### config.mk
export PLATFORM = ihp-sg13g2
export DESIGN_NAME = csi2rx_raw7_b2p
export DESIGN_NICKNAME = d
export VERILOG_FILES = /design/src/rtl/csi2rx_raw7_b2p.sv
export SDC_FILE = /design/constraint.sdc
export NUM_CORES = 1
export LEC_CHECK = 0
export BUFFER_PORTS_ARGS = -buffer_cell sg13g2_buf_2
export CORE_MARGIN = 22
export CORE_UTILIZATION = 65
export CTS_CLUSTER_DIAMETER = 40
export DETAILED_ROUTE_END_ITERATION = 10
export GPL_TIMING_DRIVEN = 0
export PLACE_DENSITY = 0.87
export SKIP_LAST_GASP = 1
export SYNTH_ARGS = -nofsm -noshare
export SYNTH_HDL_FRONTEND = slang
export SYNTH_SLANG_ARGS = --single-unit
### constraint.sdc
create_clock -name clk -period 3.05 [get_ports clk]
set_input_delay 0.61 -clock clk [delete_from_list [all_inputs] [get_ports clk]]
set_output_delay 0.61 -clock clk [all_outputs]
set_load 0.03 [all_outputs]
### src/rtl/csi2rx_raw7_b2p.sv
// CSI-2 RAW7 unpacker: 32-bit LSB-first payload words in, one 7-bit pixel per fire out (macro CSI2RX_RAW7_LEN_CHK_EN enables len_err).
// Latency: first pixel is valid the cycle after the word holding its last bit is accepted.
// Backpressure: dw_rdy drops while >= 7 bits are buffered; pixel_data/pixel_last hold while pixel_rdy is low.
module csi2rx_raw7_b2p #(
    parameter int DW_W = 32
) (
    input  logic            clk,
    input  logic            rst,
    input  logic            raw7_convrn_enable,
    input  logic            line_start,
    input  logic [15:0]     line_pixels,
    input  logic [DW_W-1:0] dw,
    input  logic            dw_vld,
    input  logic            dw_last,
    output logic            dw_rdy,
    output logic [6:0]      pixel_data,
    output logic            pixel_vld,
    output logic            pixel_last,
    input  logic            pixel_rdy,
    output logic            len_err
);

    typedef enum logic [1:0] {IDLE, ACTIVE, DRAIN} state_t;

    state_t      state_q, state_d;
    logic [37:0] buf_q, buf_d;
    logic [5:0]  fill_q, fill_d;
    logic [15:0] pix_cnt_q, pix_cnt_d;
    logic [15:0] lp_q, lp_d;
    logic        last_seen_q, last_seen_d;
`ifdef CSI2RX_RAW7_LEN_CHK_EN
    logic        len_err_q, len_err_d;
`endif

    logic        has_pix, dw_rdy_int, pix_vld_int, pix_last_int, dw_acc, pix_fire, gate;
    logic [37:0] dw_ext;

    assign dw_ext       = {{(38-DW_W){1'b0}}, dw};
    assign has_pix      = (fill_q >= 6'd7);
    assign dw_rdy_int   = ((state_q == ACTIVE) && !has_pix && !last_seen_q) || (state_q == DRAIN);
    assign pix_vld_int  = (state_q == ACTIVE) && has_pix;
    assign pix_last_int = pix_vld_int && (pix_cnt_q == lp_q - 16'd1);
    assign dw_acc       = dw_vld && dw_rdy_int;
    assign pix_fire     = pix_vld_int && pixel_rdy;

    always_comb begin
        state_d     = state_q;
        buf_d       = buf_q;
        fill_d      = fill_q;
        pix_cnt_d   = pix_cnt_q;
        lp_d        = lp_q;
        last_seen_d = last_seen_q;
`ifdef CSI2RX_RAW7_LEN_CHK_EN
        len_err_d   = 1'b0;
`endif
        if (!raw7_convrn_enable) begin
            state_d     = IDLE;
            buf_d       = '0;
            fill_d      = '0;
            pix_cnt_d   = '0;
            lp_d        = '0;
            last_seen_d = 1'b0;
        end else if (line_start) begin
            // A line_start mid-line is an abort; only an abort from ACTIVE is an error.
            buf_d       = '0;
            fill_d      = '0;
            pix_cnt_d   = '0;
            last_seen_d = 1'b0;
            lp_d        = line_pixels;
            state_d     = (line_pixels == 16'd0) ? DRAIN : ACTIVE;
`ifdef CSI2RX_RAW7_LEN_CHK_EN
            len_err_d   = (state_q == ACTIVE);
`endif
        end else begin
            case (state_q)
                ACTIVE: begin
                    if (dw_acc) begin
                        buf_d  = buf_q | (dw_ext << fill_q);
                        fill_d = fill_q + 6'd32;
                        if (dw_last) last_seen_d = 1'b1;
                    end else if (pix_fire) begin
                        pix_cnt_d = pix_cnt_q + 16'd1;
                        if (pix_last_int) begin
                            buf_d   = '0;
                            fill_d  = '0;
                            state_d = last_seen_q ? IDLE : DRAIN;
                        end else begin
                            buf_d  = buf_q >> 7;
                            fill_d = fill_q - 6'd7;
                        end
                    end else if (!has_pix && last_seen_q) begin
                        // Payload ended before the line's pixel count was reached.
                        state_d = IDLE;
                        buf_d   = '0;
                        fill_d  = '0;
`ifdef CSI2RX_RAW7_LEN_CHK_EN
                        len_err_d = 1'b1;
`endif
                    end
                end
                DRAIN: begin
                    if (dw_acc && dw_last) state_d = IDLE;
                end
                default: ;
            endcase
        end
    end

    always_ff @(posedge clk) begin
        if (rst) begin
            state_q     <= IDLE;
            buf_q       <= '0;
            fill_q      <= '0;
            pix_cnt_q   <= '0;
            lp_q        <= '0;
            last_seen_q <= 1'b0;
`ifdef CSI2RX_RAW7_LEN_CHK_EN
            len_err_q   <= 1'b0;
`endif
        end else begin
            state_q     <= state_d;
            buf_q       <= buf_d;
            fill_q      <= fill_d;
            pix_cnt_q   <= pix_cnt_d;
            lp_q        <= lp_d;
            last_seen_q <= last_seen_d;
`ifdef CSI2RX_RAW7_LEN_CHK_EN
            len_err_q   <= len_err_d;
`endif
        end
    end

    assign gate       = raw7_convrn_enable && !rst;
    assign dw_rdy     = gate && dw_rdy_int;
    assign pixel_vld  = gate && pix_vld_int;
    assign pixel_last = gate && pix_last_int;
    assign pixel_data = gate ? buf_q[6:0] : 7'd0;
`ifdef CSI2RX_RAW7_LEN_CHK_EN
    assign len_err    = gate && len_err_q;
`else
    assign len_err    = 1'b0;
`endif

endmodule

==> impl_metrics.json, run 1 <==
{
  "run_status": "finished with violations",
  "violations": "max-fanout violations",
  "critical-path-top-cell-by-count": "buf_2",
  "netlist-cell-type-count": 33,
  "core_region_area_sq_mm": 0.0180,
  "rows": 35,
  "numCtsBuffers": 17,
  "syn-mean-instance-area_sq_um": 14.8,
  "min_delay_path_depth": 2,
  "vias_per_cell": 7.02,
  "gp_congestion": 0.572,
  "worst_hold_path_class": "register to register",
  "route.antenna.remaining_nets": 0,
  "netlist_area_pre_place_sq_mm": 0.0121,
  "critical_path.startpoint_type": "register",
  "finalCritPeriodShare": 0.950,
  "drt-initial-drc-count": 652,
  "pin_count_of_the_biggest_net_entering_global_routing": 17,
  "number_of_max_fanout_violations_in_the_final_report": 1,
  "synth.ff_latch_count": 79,
  "tightest_slew_ns": 0.693,
  "io_buffers": 64,
  "maximum_fanout_encountered_on_the_critical_timing_path": 8,
  "antenna_found_initial": 0,
  "dp_hpwl_um": 25800,
  "drv.max_cap_violation_count": 0,
  "worst-r2r-setup-slack_ns": 0.65,
  "synth_top_flop_cell": "dfrbpq_1",
  "drive_gt1_frac": 0.107,
  "regToRegEndpoint": "fill_q[0]",
  "worstSetupEndpointType": "output pin",
  "hold_violations": 0,
  "setup-tns-final_ns": 0,
  "hold-path-endpoint": "buf_q[33]",
  "r2r_start": "fill_q[5]",
  "start_util": 0.672,
  "tritoncts": "built",
  "critPathMaxStageDelay_ns": 0.29,
  "total_congestion_overflow": 0,
  "max_freq_mhz": 345,
  "clk-insertion-delay-late_ns": 0.34,
  "synthesis.instances": 814,
  "wl_per_cell_um": 30.6,
  "route.detailed.drc": 0,
  "worst_slew_margin_rel": 0.723,
  "power.density_cell_area_mw_per_mm2": 168,
  "antenna-diode-count": 0,
  "fillers": 820,
  "grt_first_pass_wirelength_um": 48900,
  "htree_levels": 4,
  "synth_warnings": 1,
  "vdd.ir_drop.worst_uv": 3690,
  "clkSlewWorstSetupHoldPaths_ns": 0.04,
  "drt_first_pass_iters": 5,
  "well_tap_count": 0,
  "critical_path_required_ns": 2.44,
  "setup_cp_type": "register to output pin",
  "critical_path.top_delay_family": "buffers and inverters",
  "final_nets": 1089,
  "final.setup_skew_ns": 0.00675,
  "design.die.area_sq_mm": 0.0325,
  "ctsLongestPathBuffers": 2,
  "startpoint": "lp_q[6]",
  "crit_path_cell_trace": "buf_2, nor4_1, nand4_1, buf_2, xnor2_1, mux2_1, a21oi_1, buf_4, buf_2, buf_8, buf_2, nor3_1, buf_2",
  "finalWirelength_um": 31600,
  "register_to_register_path_depth": 11,
  "worstHoldStart": "buf_q[33]",
  "die_width_um": 180,
  "root_buffer": "buf_4",
  "number_of_global_route_vias_before_repair": 6949,
  "rsz_0062_raised_after_global_routing": "false",
  "top_level_ports": 66,
  "dp.cells": 1013,
  "grt_usage": 0.130,
  "syn2layout_area_growth_pct": 16.4,
  "clkSinkCount": 79,
  "final_max_slew_viol_count": 0,
  "power.leakage_nw": 319,
  "overall_via_count_from_detail_route": 7250,
  "critical_path_arrival_ns": 2.29,
  "chipHeight_um": 180,
  "instances_no_fill": 1033,
  "cp_slowest_cell": "nor4_1",
  "final.min_clock_period_ns": 2.90,
  "setup-violations-final": 0,
  "seq_area_frac_synth": 0.320,
  "critical_path_buf_inv_count": 7
}
## sequential cells by signal (all words and copies together), names as in the netlist
name / count
buf_q: 38
fill_q: 6
last_seen_q: 1
lp_q: 16
pix_cnt_q: 16
state_q: 2
## stage by stage
step | utilization | worst slack (ns) | area [sq um] | power (mW) | hold slack (ns)
2_1_floorplan | - | 0.959 | 12600 | 1.59 | 0.261
3_3_place_gp | 0.736 | 0.804 | 13200 | 1.66 | 0.277
3_5_place_dp | 0.759 | 0.244 | 13600 | 1.68 | 0.275
4_1_cts | 0.782 | 0.0281 | 14100 | 2.35 | 0.284
5_1_grt | 0.782 | 0.0607 | 14100 | 2.42 | 0.306
6_report | 0.782 | 0.153 | 14100 | 2.36 | 0.287
## worst min-delay path, delay by kind of cell, from the launching register on
| family | cells | cell delay, ns |
|---|---|---|
| and+or+nand+nor | 1 | 0.03 |
| DFF | 1 | 0.18 |
| AOI/OAI and AO/OA | 1 | 0.05 |
## metal layers
| metal | wire length [um] | track usage |
|---|---|---|
| Metal5 | 270 | 0.00138 |
| Metal4 | 3330 | 0.0134 |
| Metal2 | 14100 | 0.316 |
| Metal3 | 13900 | 0.202 |
## cell type report
| type | count | area [sq um] | area share |
|---|---|---|---|
| multi-input cells | 633 | 7320 | 0.521 |
| repair buffers | 123 | 1010 | 0.0721 |
| tie cells | 80 | 581 | 0.0413 |
| clock inverters | 1 | 5.44 | 0.000387 |
| flip-flops and latches | 79 | 3870 | 0.275 |
| inverters | 19 | 103 | 0.00736 |
| plain buffers | 81 | 771 | 0.0549 |
| clock buffers | 17 | 392 | 0.0279 |
## kinds of logic after synthesis
| logic type | Yosys count | synth area share |
|---|---|---|
| and+or+nand+nor | 293 | 0.213 |
| other | 2 | 0.00120 |
| buffers and inverters | 100 | 0.0724 |
| DFF | 79 | 0.320 |
| xor gates and xnor gates | 25 | 0.0300 |
| muxes | 82 | 0.171 |
| AOI/OAI and AO/OA | 233 | 0.191 |
## cells in the final DEF (no fill, tap or decap), drive strengths merged
cell type | netlist | layout
and2 | 50 | 50
nand3 | 21 | 21
a221oi | 22 | 22
or4 | 5 | 5
o21ai | 80 | 80
a22oi | 12 | 12
mux4 | 29 | 29
nor2b | 17 | 17
nor2 | 70 | 70
tielo | 1 | 1
buf | 81 | 221
a21oi | 103 | 103
or3 | 1 | 1
tiehi | 1 | 79
nand3b | 1 | 1
and4 | 3 | 3
nand2 | 45 | 45
xnor2 | 14 | 14
and3 | 1 | 1
inv | 19 | 20
nand2b | 30 | 30
dfrbpq | 79 | 79
a21o | 16 | 16
nor4 | 16 | 16
xor2 | 11 | 11
nand4 | 13 | 13
mux2 | 53 | 53
nor3 | 17 | 17
or2 | 3 | 3
## power breakdown
part | switching (mW) | internal (mW) | total [mW]
clock | 0.282 | 0.396 | 0.679
sequential | 0.00409 | 1.41 | 1.41
combinational | 0.154 | 0.112 | 0.267
## synthesized netlist by cell type, types with 21 or more instances
library cell | number | share of area
nor2_1 | 70 | 0.042
mux4_1 | 29 | 0.091
and2_1 | 50 | 0.038
mux2_1 | 53 | 0.080
o21ai_1 | 80 | 0.060
dfrbpq_1 | 79 | 0.32
buf_1 | 56 | 0.034
nand2b_1 | 30 | 0.023
a21oi_1 | 103 | 0.077
nand2_1 | 45 | 0.027
a221oi_1 | 22 | 0.026
nand3_1 | 21 | 0.016
## repair_timing
action / in CTS / in global routing
gates resized for setup: 0 / 2
endpoints found under the setup margin: 1 / 1
pin swaps: 2 / 0
gates cloned: 0 / 0
hold buffers: 0 / 0
setup buffers: 2 / 0
## worst max path at each step
stage | end | slack (ns) | depth (start not counted)
3_5_place_dp | pixel_last | 0.24 | 12
5_1_grt | pixel_last | 0.06 | 13
3_3_place_gp | pixel_last | 0.80 | 10
2_1_floorplan | pixel_last | 0.96 | 9
4_1_cts | pixel_last | 0.03 | 13
6_report | pixel_last | 0.15 | 13
Note: power is estimated with default switching activity, not from simulation.
==> inputs of run 2 (changes only) <==
--- a/config.mk
+++ b/config.mk
@@ -6,12 +6,14 @@
 export NUM_CORES = 1
 export LEC_CHECK = 0
 export BUFFER_PORTS_ARGS = -buffer_cell sg13g2_buf_2
+export CAP_MARGIN = 20
 export CORE_MARGIN = 22
 export CORE_UTILIZATION = 65
 export CTS_CLUSTER_DIAMETER = 40
 export DETAILED_ROUTE_END_ITERATION = 10
 export GPL_TIMING_DRIVEN = 0
 export PLACE_DENSITY = 0.87
+export REMOVE_ABC_BUFFERS = 1
 export SKIP_LAST_GASP = 1
 export SYNTH_ARGS = -nofsm -noshare
 export SYNTH_HDL_FRONTEND = slang
==> constraint.sdc (replaced) <==
create_clock -name clk -period 3.4 [get_ports clk]
set_input_delay 0.68 -clock clk [delete_from_list [all_inputs] [get_ports clk]]
set_output_delay 0.68 -clock clk [all_outputs]
set_load 0.03 [all_outputs]
==> run 2 against run 1 <==
The run still ends with max-fanout violations unresolved. Worst hold slack better by 0.0064 ns. Clock skew is 0.00079 ns lower. Utilization decreased by 2.8 points. Wire length down 8.8%. Critical path depth fell by 5. Die area did not move. Combinational power fell by 21%. Register-to-register slack improved by 0.25 ns. Flip-flop and latch count unchanged. Worst setup slack improved by 0.26 ns. First-iteration DRC count shrank 25%. Critical endpoint unchanged.
==> impl_metrics.json, run 2 (synthesis results as in run 1) <==
{
  "run_status": "finished with violations",
  "violations": "max-fanout violations",
  "setup-violations-final": 0,
  "top_level_ports": 66,
  "gp_congestion": 0.543,
  "worst-r2r-setup-slack_ns": 0.90,
  "well_tap_count": 0,
  "finalWirelength_um": 28900,
  "final.min_clock_period_ns": 2.99,
  "syn2layout_area_growth_pct": 12.2,
  "clkSinkCount": 79,
  "numCtsBuffers": 17,
  "critical_path.startpoint_type": "register",
  "rows": 35,
  "rsz_0062_raised_after_global_routing": "false",
  "io_buffers": 64,
  "finalCritPeriodShare": 0.878,
  "min_delay_path_depth": 2,
  "grt_first_pass_wirelength_um": 45500,
  "core_region_area_sq_mm": 0.0180,
  "number_of_global_route_vias_before_repair": 6672,
  "critical_path_arrival_ns": 2.31,
  "post-cts-setup-buffer-count": 0,
  "most-common-layout-cells": "a21oi_1, buf_1, o21ai_1, dfrbpq_1, tiehi",
  "antenna-diode-count": 0,
  "worst_hold_path_class": "register to register",
  "chipHeight_um": 180,
  "drive_gt1_frac": 0.0839,
  "power.density_cell_area_mw_per_mm2": 154,
  "tritoncts": "built",
  "root_buffer": "buf_4",
  "clkSlewWorstSetupHoldPaths_ns": 0.04,
  "cts.repair.resized": 0,
  "setup-tns-final_ns": 0,
  "route.antenna.remaining_nets": 0,
  "largest_registers": "buf_q x38, lp_q x16, pix_cnt_q x16",
  "number_of_max_fanout_violations_in_the_final_report": 1,
  "total_power_after_layout_mw": 2.09,
  "hold_violations": 0,
  "largest_register": "buf_q",
  "fillers": 787,
  "worstSetupEndpointType": "output pin",
  "drv.max_cap_violation_count": 0,
  "overall_via_count_from_detail_route": 6921,
  "total_congestion_overflow": 0,
  "regToRegEndpoint": "buf_q[18]",
  "wl_per_cell_um": 29.2,
  "dp_hpwl_um": 23000,
  "start_util": 0.672,
  "layout_commonest_cell": "a21oi_1",
  "largest_reg_flops": 38,
  "maximum_fanout_encountered_on_the_critical_timing_path": 8,
  "drt_first_pass_iters": 4,
  "vias_per_cell": 7.00,
  "final_max_slew_viol_count": 0,
  "tightest_slew_ns": 0.631,
  "cts.hold.buffers_added": 0,
  "worstHoldStart": "buf_q[33]",
  "htree_levels": 4,
  "critical_path_required_ns": 2.72,
  "grt_usage": 0.118,
  "final_nets": 1045,
  "worst_slew_margin_rel": 0.749,
  "r2r_start": "fill_q[0]",
  "final.setup_skew_ns": 0.00596,
  "drt-initial-drc-count": 488,
  "ctsLongestPathBuffers": 2,
  "vdd.ir_drop.worst_uv": 3350,
  "pin_count_of_the_biggest_net_entering_global_routing": 17,
  "hold-path-endpoint": "buf_q[33]",
  "route.detailed.drc": 0,
  "design.die.area_sq_mm": 0.0325,
  "max_freq_mhz": 335,
  "register_to_register_path_depth": 13,
  "power.leakage_nw": 355,
  "setup_cp_type": "register to output pin",
  "clk-insertion-delay-late_ns": 0.34,
  "antenna_found_initial": 0,
  "die_width_um": 180
}
-- run 2: cell count changes in the layout (fill, tap and decap cells not counted), sizes merged --
cell,previous run,this run
buf,221,177
-- run 2: worst max path at each step --
stage / from / endpoint
global placement: fill_q[0] / buf_q[27]
CTS: fill_q[0] / pixel_last
global route: fill_q[0] / pixel_last
finish: fill_q[0] / pixel_last
floorplan: fill_q[0] / fill_q[3]
detailed placement: fill_q[0] / pixel_last
-- run 2: power breakdown --
| group | switching (mW) | total, mW | internal, mW |
|---|---|---|---|
| logic | 0.128 | 0.211 | 0.0827 |
| registers | 0.00535 | 1.27 | 1.26 |
| clock network | 0.251 | 0.607 | 0.356 |
| total | 0.385 | 2.09 | 1.70 |
-- run 2: layout make-up --
| cell class | instances | area (sq um) | share of cell area |
|---|---|---|---|
| Sequential cell | 79 | 3870 | 0.286 |
| Inverter | 19 | 103 | 0.00763 |
| Timing Repair Buffer | 160 | 1280 | 0.0943 |
| Multi-Input combinational cell | 633 | 7320 | 0.540 |
| Clock buffer | 17 | 392 | 0.0289 |
| Clock inverter | 1 | 5.44 | 0.000402 |
| Tie cell | 80 | 581 | 0.0428 |
-- run 2: metal layers --
metal	vias up	share of wire	wire length (um)	track usage
Metal5	-	0.0028	81	0
Metal4	9	0.097	2790	0.00603
Metal3	471	0.44	12600	0.181
Metal2	3150	0.46	13400	0.302
Metal1	3291	-	-	-
-- run 2: per-stage QoR --
step	setup slack [ns]	area, sq um	std cells	hold slack, ns	util
4_1_cts	0.462	13500	989	0.286	0.754
6_report	0.415	13500	989	0.293	0.754
3_5_place_dp	0.859	13200	971	0.276	0.732
2_1_floorplan	0.211	11900	811	0.261	-
3_3_place_gp	-0.924	12500	875	0.272	0.693
5_1_grt	0.301	13500	989	0.296	0.754
-- run 2: worst max-delay path: stages (launching register included) --
cell	delay [ns]
dfrbpq_1	0.17
buf_1	0.14
buf_1	0.27
and3_1	0.22
o21ai_1	0.18
nor4_1	0.45
nand4_1	0.22
nor3_1	0.16
buf_2	0.15
